[src/rtl/matmul_seq_ctrl.sv]
// rtl/matmul_seq_ctrl.sv - job sequencer between the APB slave and the matmul engine
// Optional RUN-phase watchdog: define MATMUL_SEQ_WDT_EN.
module matmul_seq_ctrl #(
    parameter int DATA_WIDTH = 32,
    parameter int BUS_WIDTH  = 64,
    parameter int ADDR_WIDTH = 32,
    parameter int OPA_BASE   = 'h00,
    parameter int OPB_BASE   = 'h08,
    parameter int SP_BASE    = 'h10,
    parameter int FLAGS_ADDR = 'h0C,
    parameter int WDT_CYCLES = 256,
    localparam int MAX_DIM   = BUS_WIDTH / DATA_WIDTH
) (
    input  logic                  clk_i,
    input  logic                  rst_i,
    input  logic                  start_i,
    input  logic [1:0]            dim_n_i,
    input  logic [1:0]            dim_k_i,
    input  logic [1:0]            dim_m_i,
    input  logic                  apb_busy_i,
    input  logic [ADDR_WIDTH-1:0] apb_addr_i,
    input  logic [BUS_WIDTH-1:0]  apb_wdata_i,
    input  logic [MAX_DIM-1:0]    apb_strb_i,
    input  logic [BUS_WIDTH-1:0]  mem_rdata_i,
    input  logic                  eng_done_i,
    input  logic                  eng_ovf_i,
    input  logic [BUS_WIDTH-1:0]  eng_res_i,
    output logic                  busy_o,
    output logic                  start_clr_o,
    output logic [ADDR_WIDTH-1:0] mem_addr_o,
    output logic [BUS_WIDTH-1:0]  mem_wdata_o,
    output logic [MAX_DIM-1:0]    mem_strb_o,
    output logic                  mem_rd_o,
    output logic                  eng_ld_o,
    output logic                  eng_sel_o,
    output logic [1:0]            eng_row_o,
    output logic                  eng_start_o
);

    localparam int STRIDE = BUS_WIDTH / 8;

    typedef enum logic [2:0] {
        S_IDLE,
        S_CHECK,
        S_LOAD,
        S_RUN,
        S_STORE,
        S_FLAGS,
        S_DONE
    } state_t;

    state_t     state_q, state_d;
    logic       armed_q;
    logic [1:0] dim_n_q, dim_k_q, dim_m_q;
    logic       dimerr_q, ovf_q, tmo_q;
    logic       rd_sel_q, rd_done_q;
    logic [1:0] rd_row_q;
    logic       ld_q, ld_sel_q;
    logic [1:0] ld_row_q;
    logic       started_q;
    logic [1:0] st_row_q;
    logic       dim_err_c;
    logic       wdt_hit;
    logic [MAX_DIM-1:0] m_mask;

    // Operand data flows straight from memory to the engine; the sequencer never looks at it.
    logic unused_rdata;
    assign unused_rdata = ^mem_rdata_i;

`ifdef MATMUL_SEQ_WDT_EN
    logic [31:0] wdt_cnt_q;
    assign wdt_hit = (wdt_cnt_q == 32'(WDT_CYCLES - 1));
`else
    localparam int wdt_unused = WDT_CYCLES;
    assign wdt_hit = 1'b0;
`endif

    function automatic logic [ADDR_WIDTH-1:0] row_addr(input int base, input logic [1:0] row);
        return ADDR_WIDTH'(base + int'(row) * STRIDE);
    endfunction

    assign dim_err_c = (int'(dim_n_q) > MAX_DIM - 1) || (int'(dim_k_q) > MAX_DIM - 1) ||
                       (int'(dim_m_q) > MAX_DIM - 1);

    always_comb begin
        m_mask = '0;
        for (int j = 0; j < MAX_DIM; j++) begin
            m_mask[j] = (j <= int'(dim_m_q));
        end
    end

    always_comb begin
        state_d     = state_q;
        busy_o      = 1'b1;
        start_clr_o = 1'b0;
        mem_addr_o  = '0;
        mem_wdata_o = '0;
        mem_strb_o  = '0;
        mem_rd_o    = 1'b0;
        eng_ld_o    = ld_q;
        eng_sel_o   = 1'b0;
        eng_row_o   = 2'd0;
        eng_start_o = 1'b0;
        case (state_q)
            S_IDLE: begin
                busy_o      = 1'b0;
                mem_addr_o  = apb_addr_i;
                mem_wdata_o = apb_wdata_i;
                mem_strb_o  = apb_strb_i;
                if (start_i && armed_q && !apb_busy_i) begin
                    state_d = S_CHECK;
                end
            end
            S_CHECK: begin
                state_d = dim_err_c ? S_FLAGS : S_LOAD;
            end
            S_LOAD: begin
                mem_rd_o   = !rd_done_q;
                mem_addr_o = row_addr(rd_sel_q ? OPB_BASE : OPA_BASE, rd_row_q);
                eng_sel_o  = ld_sel_q;
                eng_row_o  = ld_row_q;
                if (ld_q && ld_sel_q && (ld_row_q == dim_k_q)) begin
                    state_d = S_RUN;
                end
            end
            S_RUN: begin
                eng_start_o = !started_q;
                if (eng_done_i) begin
                    state_d = S_STORE;
                end else if (wdt_hit) begin
                    state_d = S_FLAGS;
                end
            end
            S_STORE: begin
                mem_addr_o  = row_addr(SP_BASE, st_row_q);
                mem_wdata_o = eng_res_i;
                mem_strb_o  = m_mask;
                eng_row_o   = st_row_q;
                if (st_row_q == dim_n_q) begin
                    state_d = S_FLAGS;
                end
            end
            S_FLAGS: begin
                mem_addr_o  = ADDR_WIDTH'(FLAGS_ADDR);
                mem_wdata_o = BUS_WIDTH'({tmo_q, ovf_q, dimerr_q, ~tmo_q});
                mem_strb_o  = '1;
                state_d     = S_DONE;
            end
            S_DONE: begin
                start_clr_o = 1'b1;
                state_d     = S_IDLE;
            end
            default: begin
                busy_o  = 1'b0;
                state_d = S_IDLE;
            end
        endcase
    end

    always_ff @(posedge clk_i) begin
        if (rst_i) begin
            state_q   <= S_IDLE;
            armed_q   <= 1'b1;
            dim_n_q   <= 2'd0;
            dim_k_q   <= 2'd0;
            dim_m_q   <= 2'd0;
            dimerr_q  <= 1'b0;
            ovf_q     <= 1'b0;
            tmo_q     <= 1'b0;
            rd_sel_q  <= 1'b0;
            rd_done_q <= 1'b0;
            rd_row_q  <= 2'd0;
            ld_q      <= 1'b0;
            ld_sel_q  <= 1'b0;
            ld_row_q  <= 2'd0;
            started_q <= 1'b0;
            st_row_q  <= 2'd0;
`ifdef MATMUL_SEQ_WDT_EN
            wdt_cnt_q <= '0;
`endif
        end else begin
            state_q  <= state_d;
            ld_q     <= mem_rd_o;
            ld_sel_q <= rd_sel_q;
            ld_row_q <= rd_row_q;
            if (!start_i) begin
                armed_q <= 1'b1;
            end
            case (state_q)
                S_IDLE: begin
                    if (state_d == S_CHECK) begin
                        armed_q  <= 1'b0;
                        dim_n_q  <= dim_n_i;
                        dim_k_q  <= dim_k_i;
                        dim_m_q  <= dim_m_i;
                        dimerr_q <= 1'b0;
                        ovf_q    <= 1'b0;
                        tmo_q    <= 1'b0;
                    end
                end
                S_CHECK: begin
                    rd_sel_q  <= 1'b0;
                    rd_row_q  <= 2'd0;
                    rd_done_q <= 1'b0;
                    started_q <= 1'b0;
                    st_row_q  <= 2'd0;
                    dimerr_q  <= dim_err_c;
`ifdef MATMUL_SEQ_WDT_EN
                    wdt_cnt_q <= '0;
`endif
                end
                S_LOAD: begin
                    // A rows first, then B rows; the last B read parks the reader.
                    if (!rd_done_q) begin
                        if (!rd_sel_q) begin
                            if (rd_row_q == dim_n_q) begin
                                rd_sel_q <= 1'b1;
                                rd_row_q <= 2'd0;
                            end else begin
                                rd_row_q <= rd_row_q + 2'd1;
                            end
                        end else if (rd_row_q == dim_k_q) begin
                            rd_done_q <= 1'b1;
                        end else begin
                            rd_row_q <= rd_row_q + 2'd1;
                        end
                    end
                end
                S_RUN: begin
                    started_q <= 1'b1;
                    if (eng_done_i) begin
                        ovf_q <= eng_ovf_i;
                    end else if (wdt_hit) begin
                        tmo_q <= 1'b1;
                    end
`ifdef MATMUL_SEQ_WDT_EN
                    wdt_cnt_q <= wdt_cnt_q + 32'd1;
`endif
                end
                S_STORE: begin
                    if (st_row_q != dim_n_q) begin
                        st_row_q <= st_row_q + 2'd1;
                    end
                end
                default: ;
            endcase
        end
    end

endmodule
[config.mk]
export PLATFORM = ihp-sg13g2
export DESIGN_NAME = matmul_seq_ctrl
export DESIGN_NICKNAME = d
export VERILOG_FILES = /design/src/rtl/matmul_seq_ctrl.sv
export SDC_FILE = /design/constraint.sdc
export NUM_CORES = 1
export LEC_CHECK = 0
export BUFFER_PORTS_ARGS = -buffer_cell sg13g2_buf_2
export CAP_MARGIN = 20
export CORE_MARGIN = 20
export CORE_UTILIZATION = 38
export DETAILED_ROUTE_END_ITERATION = 10
export PLACE_DENSITY = 0.95
export SLEW_MARGIN = 20
export SYNTH_ARGS = -nofsm -noshare
export SYNTH_HDL_FRONTEND = slang
export SYNTH_SLANG_ARGS = --single-unit
export TNS_END_PERCENT = 30
[constraint.sdc]
create_clock -name clk_i -period 2.4 [get_ports clk_i]
set_input_delay 0.12 -clock clk_i [delete_from_list [all_inputs] [get_ports clk_i]]
set_output_delay 0.12 -clock clk_i [all_outputs]
set_load 0.05 [all_outputs]
After elaboration in Yosys (flattened, before gate mapping) --
Cells that the tools add are included.
Word-level totals: flip-flop bits (word level) 23, latch bits 0, memory bits (writable) 0, memory bits (read-only) 0, input bits 238, output and inout port bits 106, memories kept 0
Operators by class: add/sub/neg operators 4, multiply operators 0, divide/modulo/power cells 0, order comparisons 4, equality and inequality tests 17, shifts and indexed selects 0, mux-type cells 39, bitwise operators 0, reductions and logical operators 22
Operators by type and width (number):
- 64-bit one-hot mux with 3 select lines | 1
- 32-bit one-hot mux with 4 select lines | 1
- 3-bit one-hot mux with 6 select lines | 1
- 1-bit two-way mux | 16
- 3-bit two-way mux | 5
- 2-bit one-hot mux with 2 select lines | 3
- 2-bit two-way mux | 5
- 1-bit one-hot mux with 2 select lines | 5
- 2-bit nonzero test | 5
- 3-bit equality test, second input constant | 3
- 2-bit equality test | 4
- 2-bit != test, second input constant | 4
- 2-bit AND reduction | 4
- 4-bit by 5-bit adder with 6-bit output | 1
- 5-bit by 5-bit adder with 6-bit output, first input constant | 1
- 3-bit by 1-bit equality test with 1-bit output, second input constant | 2
- 3-bit by 2-bit equality test with 1-bit output, second input constant | 2
- 2-bit by 1-bit > comparator with 1-bit output, second input constant | 3
- 2-bit one-hot mux with 3 select lines | 1
- 3-bit AND reduction | 2
- 6-bit OR reduction | 1
- 2-bit by 1-bit adder with 2-bit output, second input constant | 2
- 1-bit logical AND | 4
- 4-bit two-way mux | 1
- 6 further kinds | 9

Longest topological paths before layout --
word-level depth 8, gate-level depth with buffers 7, depth with buffers taken out 5

Worst setup path after synthesis --
No wires, ideal clock.
kind reg2out, from register state_q[2], to output port mem_wdata_o[0], data arrival time 1088 ps, slack 1192 ps, stages on the path, launching flop included 5, cell sequence dfrbpq_1 -> buf_1 -> buf_1 -> a21oi_1 -> nor3_1
Between the ends: word-level cells in the longest chain between the ends 2, elaborated cells on any way between the ends 4, classes of those cells eq/ne (2); mux (1); reduce/logical (1)
Ends and longest elaborated chain:
- start, declared | line 52 | state_t state_q, state_d;
- start signal, assigned | line 182 | state_q <= state_d;
- 3-bit equality test or 3-bit zero test (tied branches) | line 104 | case (state_q)
- 64-bit one-hot mux with 3 select lines (*) | line 104
- end, declared | line 31 | output logic [BUS_WIDTH-1:0] mem_wdata_o,
Mark *: on every way between the ends. The rest lies on a longest branch, timed or not.

Final worst setup path --
from register state_q[2], to output port mem_wdata_o[30]
Same word-level chain as after synthesis.

==> out/qor.txt <==
RUN STATUS
---------------------------------------------------------------------------------
Result of the run .................................................. finished, final reports clean

PLACEMENT
---------------------------------------------------------------------------------
Post-detail-place hpwl .............................................     17700 um
Number of buffers inserted by port buffering .......................          279
Cell area after placement ..........................................   6846 sq um
Routability congestion estimate ....................................       0.7814

GLOBAL ROUTING
---------------------------------------------------------------------------------
Combined global-route utilization of all metal layers ..............       0.1196
Vias in the first global route .....................................         3224
Remaining global-route overflow ....................................            0
Global-route wire length before repair .............................     27250 um
Largest net degree at the start of global routing ..................            9
Initial antenna violation count ....................................            0

FLOORPLANNING
---------------------------------------------------------------------------------
Core outline area ..................................................  10680 sq um
Number of tapcells .................................................            0
Row Count ..........................................................           27
Num ports ..........................................................          344
Floorplan die area .................................................  21010 sq um
Floorplan die height ...............................................     145.0 um
Initial core utilization ...........................................       0.3919
Die X-Extent .......................................................     145.0 um

STA
---------------------------------------------------------------------------------
Final hold slack ...................................................     80.72 ps
Unrepaired setup endpoints after global routing ....................        false
Count of final hold-check violations ...............................            0
Final sum of negative setup slack ..................................         0 ps
Max-slew violations ................................................            0
Final worst path period share ......................................       0.7677
Worst Tran Pin Value ...............................................     428.3 ps
Relative slew slack ................................................       0.8292
Number of max-fanout violations in the final report ................            0
Endpoints failing setup ............................................            0
Minimum clock period ...............................................      1842 ps
Maximum achievable frequency .......................................    542.8 MHz
Worst Skew .........................................................     4.184 ps

LOGIC SYNTHESIS
---------------------------------------------------------------------------------
Mux cell area share after synthesis ................................      0.01735
Compound-Gate Fraction of Synth Area ...............................       0.2579
Cell with the most instances after synthesis .......................        inv_1
Number of distinct library cells after synthesis ...................           29
Number of synthesized register bits ................................           23
Part of the Yosys area used for sequential elements ................       0.2693
Ranking of synthesized cells by area ............................... dfrbpq_1 (27%), a22oi_1 (18%), inv_1 (9.4%)
Total number of yosys warnings .....................................            1
Top cell types by occurrence after synthesis ....................... inv_1 (72), a22oi_1 (69), and2_1 (34), a21oi_1 (25), dfrbpq_1 (23)
Most frequently used flop master after synthesis ...................     dfrbpq_1
Mapped Cells .......................................................          359
Synthesized-area fraction occupied by and/or/nand/nor cells ........       0.2468
Cell type with the highest aggregate area in the netlist ...........     dfrbpq_1
Syn_area_per_cell ..................................................  11.66 sq um
Mapped cell area ...................................................   4186 sq um
Largest family of logic cells by synthesized area .................. compound AO/OA/AOI/OAI gates
Area share of the leading cell type in the synthesized netlist .....       0.2693
Share of the synthesized netlist area taken by xor and xnor gates ..      0.03470

CLOCK TREE
---------------------------------------------------------------------------------
Number of setup buffers added after CTS ............................            0
Cell chosen for the clock root .....................................        buf_4
Maximum buffer depth of the clock tree .............................            2
Clock tree from TritonCTS ..........................................         done
Total number of clock tree sinks ...................................           23
Number of buffers inserted during clock tree synthesis .............            5
Clock latency of the later-clocked register in the worst-skew pair .       190 ps
Count of hold-fix buffers inserted at cts ..........................            0
Gates resized, CTS repair ..........................................            0
Clock-pin slew on the worst setup and hold paths ...................        40 ps
H-Tree Level Count .................................................            2

DRT
---------------------------------------------------------------------------------
WL per Instance ....................................................     29.06 um
Overall via count from detail_route ................................         3770
DR vias/cell .......................................................        5.552
Number of DRC markers after the initial detailed-route iteration ...          373
Detail Route Antenna Nets ..........................................            0
Router iterations before antenna repair ............................            4
Remaining design rule violation count ..............................            0
Total detailed-routing wirelength ..................................     19730 um

WORST HOLD PATH
---------------------------------------------------------------------------------
Hold Startpoint ....................................................        rst_i
Worst Hold Depth ...................................................            2
Hold endpoint ......................................................   dim_m_q[0]
HP Class ........................................................... input pin to register

CELLS AND AREA
---------------------------------------------------------------------------------
Area delta synth->final ............................................       65.41%
Antenna cell count .................................................            0
Count of filler cells inserted in the layout .......................          562
Fraction of final layout cells with drive strength greater than 1 ..       0.4227
Nets ...............................................................          918
Post-route design area .............................................   6924 sq um

POWER
---------------------------------------------------------------------------------
Cell Pwr Density ................................................... 241.0 nW/um^2
Cell leakage power .................................................     285.8 nW
Max VDD drop .......................................................      2825 uV

SETUP PATH
---------------------------------------------------------------------------------
CP Class ........................................................... register to primary output
Largest stage delay on the critical path ...........................       300 ps
Number of stages on the worst setup path ...........................            8
Crit Path Max Fanout ...............................................            8
Top cell by count, worst path ......................................        buf_1
R2R cell count .....................................................            7
Critical path capture point type ................................... primary output
Buf+Inv Stages, Crit Path ..........................................            5
Ordered cell list for the critical path ............................ buf_1 -> nand2b_1 -> nor2_1 -> buf_1 -> buf_1 -> a22oi_1 -> inv_1 -> buf_2
Terminus of the critical flop-to-flop path .........................   dim_m_q[0]
Reg2Reg Launch Point ...............................................   state_q[0]
Required arrival time at the worst endpoint ........................      2280 ps
Kind of cell adding the most delay to the critical path ............ buffers and inverters
Worst setup SP type ................................................     register
Worst path arrival time ............................................      1720 ps
Reg2reg setup slack ................................................       970 ps
Worst-path cell with the longest stage delay .......................       nor2_1

JOB
---------------------------------------------------------------------------------
Max-cap violations .................................................            0

## worst max path at each step
stage	from	end	slack [ps]
final	state_q[2]	mem_wdata_o[30]	560
after global placement	state_q[2]	mem_wdata_o[41]	810
after CTS	state_q[2]	mem_wdata_o[30]	530
after global routing	state_q[2]	mem_wdata_o[22]	400
after detailed placement	state_q[2]	mem_wdata_o[30]	750
after floorplan	state_q[2]	mem_wdata_o[0]	1190
## sequential cells by signal, summed over array words and instances (netlist names)
register	cells
state_q	3
dim_k_q	2
dim_m_q	2
dim_n_q	2
ld_row_q	2
rd_row_q	2
st_row_q	2
armed_q	1
dimerr_q	1
eng_ld_o	1
ld_sel_q	1
ovf_q	1
rd_done_q	1
rd_sel_q	1
started_q	1
## metrics by stage
step	instances	power [mW]	setup slack (ps)	util
6_report	679	1.668	557.6	0.6483
5_1_grt	679	1.732	403.1	0.6483
4_1_cts	679	1.666	530.9	0.6483
3_5_place_dp	673	1.505	751.5	0.6410
3_3_place_gp	673	1.485	806.4	0.6410
2_1_floorplan	381	1.171	1192	-
## worst register-to-register path: stages (launching register included)
cell	delay, ps
dfrbpq_1	180
buf_1	160
buf_1	190
nor2_2	200
nand2b_1	110
nor2_1	270
nand2_1	130
a21oi_1	70
## cell type report
| cell class | count | area (sq um) | share of cell area |
|---|---|---|---|
| inverter | 72 | 391.9 | 0.05660 |
| clock inverter | 1 | 5.443 | 0.0007862 |
| multi-input combinational | 235 | 2332 | 0.3367 |
| tie | 23 | 166.9 | 0.02411 |
| sequential | 23 | 1127 | 0.1627 |
| timing repair buffer | 320 | 2829 | 0.4085 |
| clock buffer | 5 | 72.58 | 0.01048 |
## metal layers
metal,vias up,GRT usage,wire [um]
Metal1,1831,-,-
Metal2,1708,0.2929,9145
Metal3,229,0.1865,9093
Metal4,2,0.01339,1489
Metal5,-,0,2
## cell families after synthesis
logic type	Yosys count
AND/OR/NAND/NOR	117
AO/OA/AOI/OAI	104
buffers and inverters	100
flip-flops	23
XOR/XNOR	10
multiplexers	4
other	1
## placed cells by master, fill, tap and decap left out, drive strengths merged, types with 4 or more instances in the layout
| cell type | count |
|---|---|
| nor2 | 23 |
| buf | 325 |
| and2 | 34 |
| a22oi | 69 |
| mux2 | 4 |
| nor2b | 8 |
| a21oi | 25 |
| nor3 | 12 |
| nand2b | 8 |
| o21ai | 7 |
| inv | 73 |
| dfrbpq | 23 |
| tiehi | 23 |
| nand2 | 19 |
| xor2 | 7 |
## report_power, final
group          switching, mW  internal (mW)
Sequential           0.00885          0.536
Combinational          0.657          0.305
Clock                 0.0827         0.0781
Total                  0.749          0.919
Note: power is estimated with default switching activity, not from simulation.
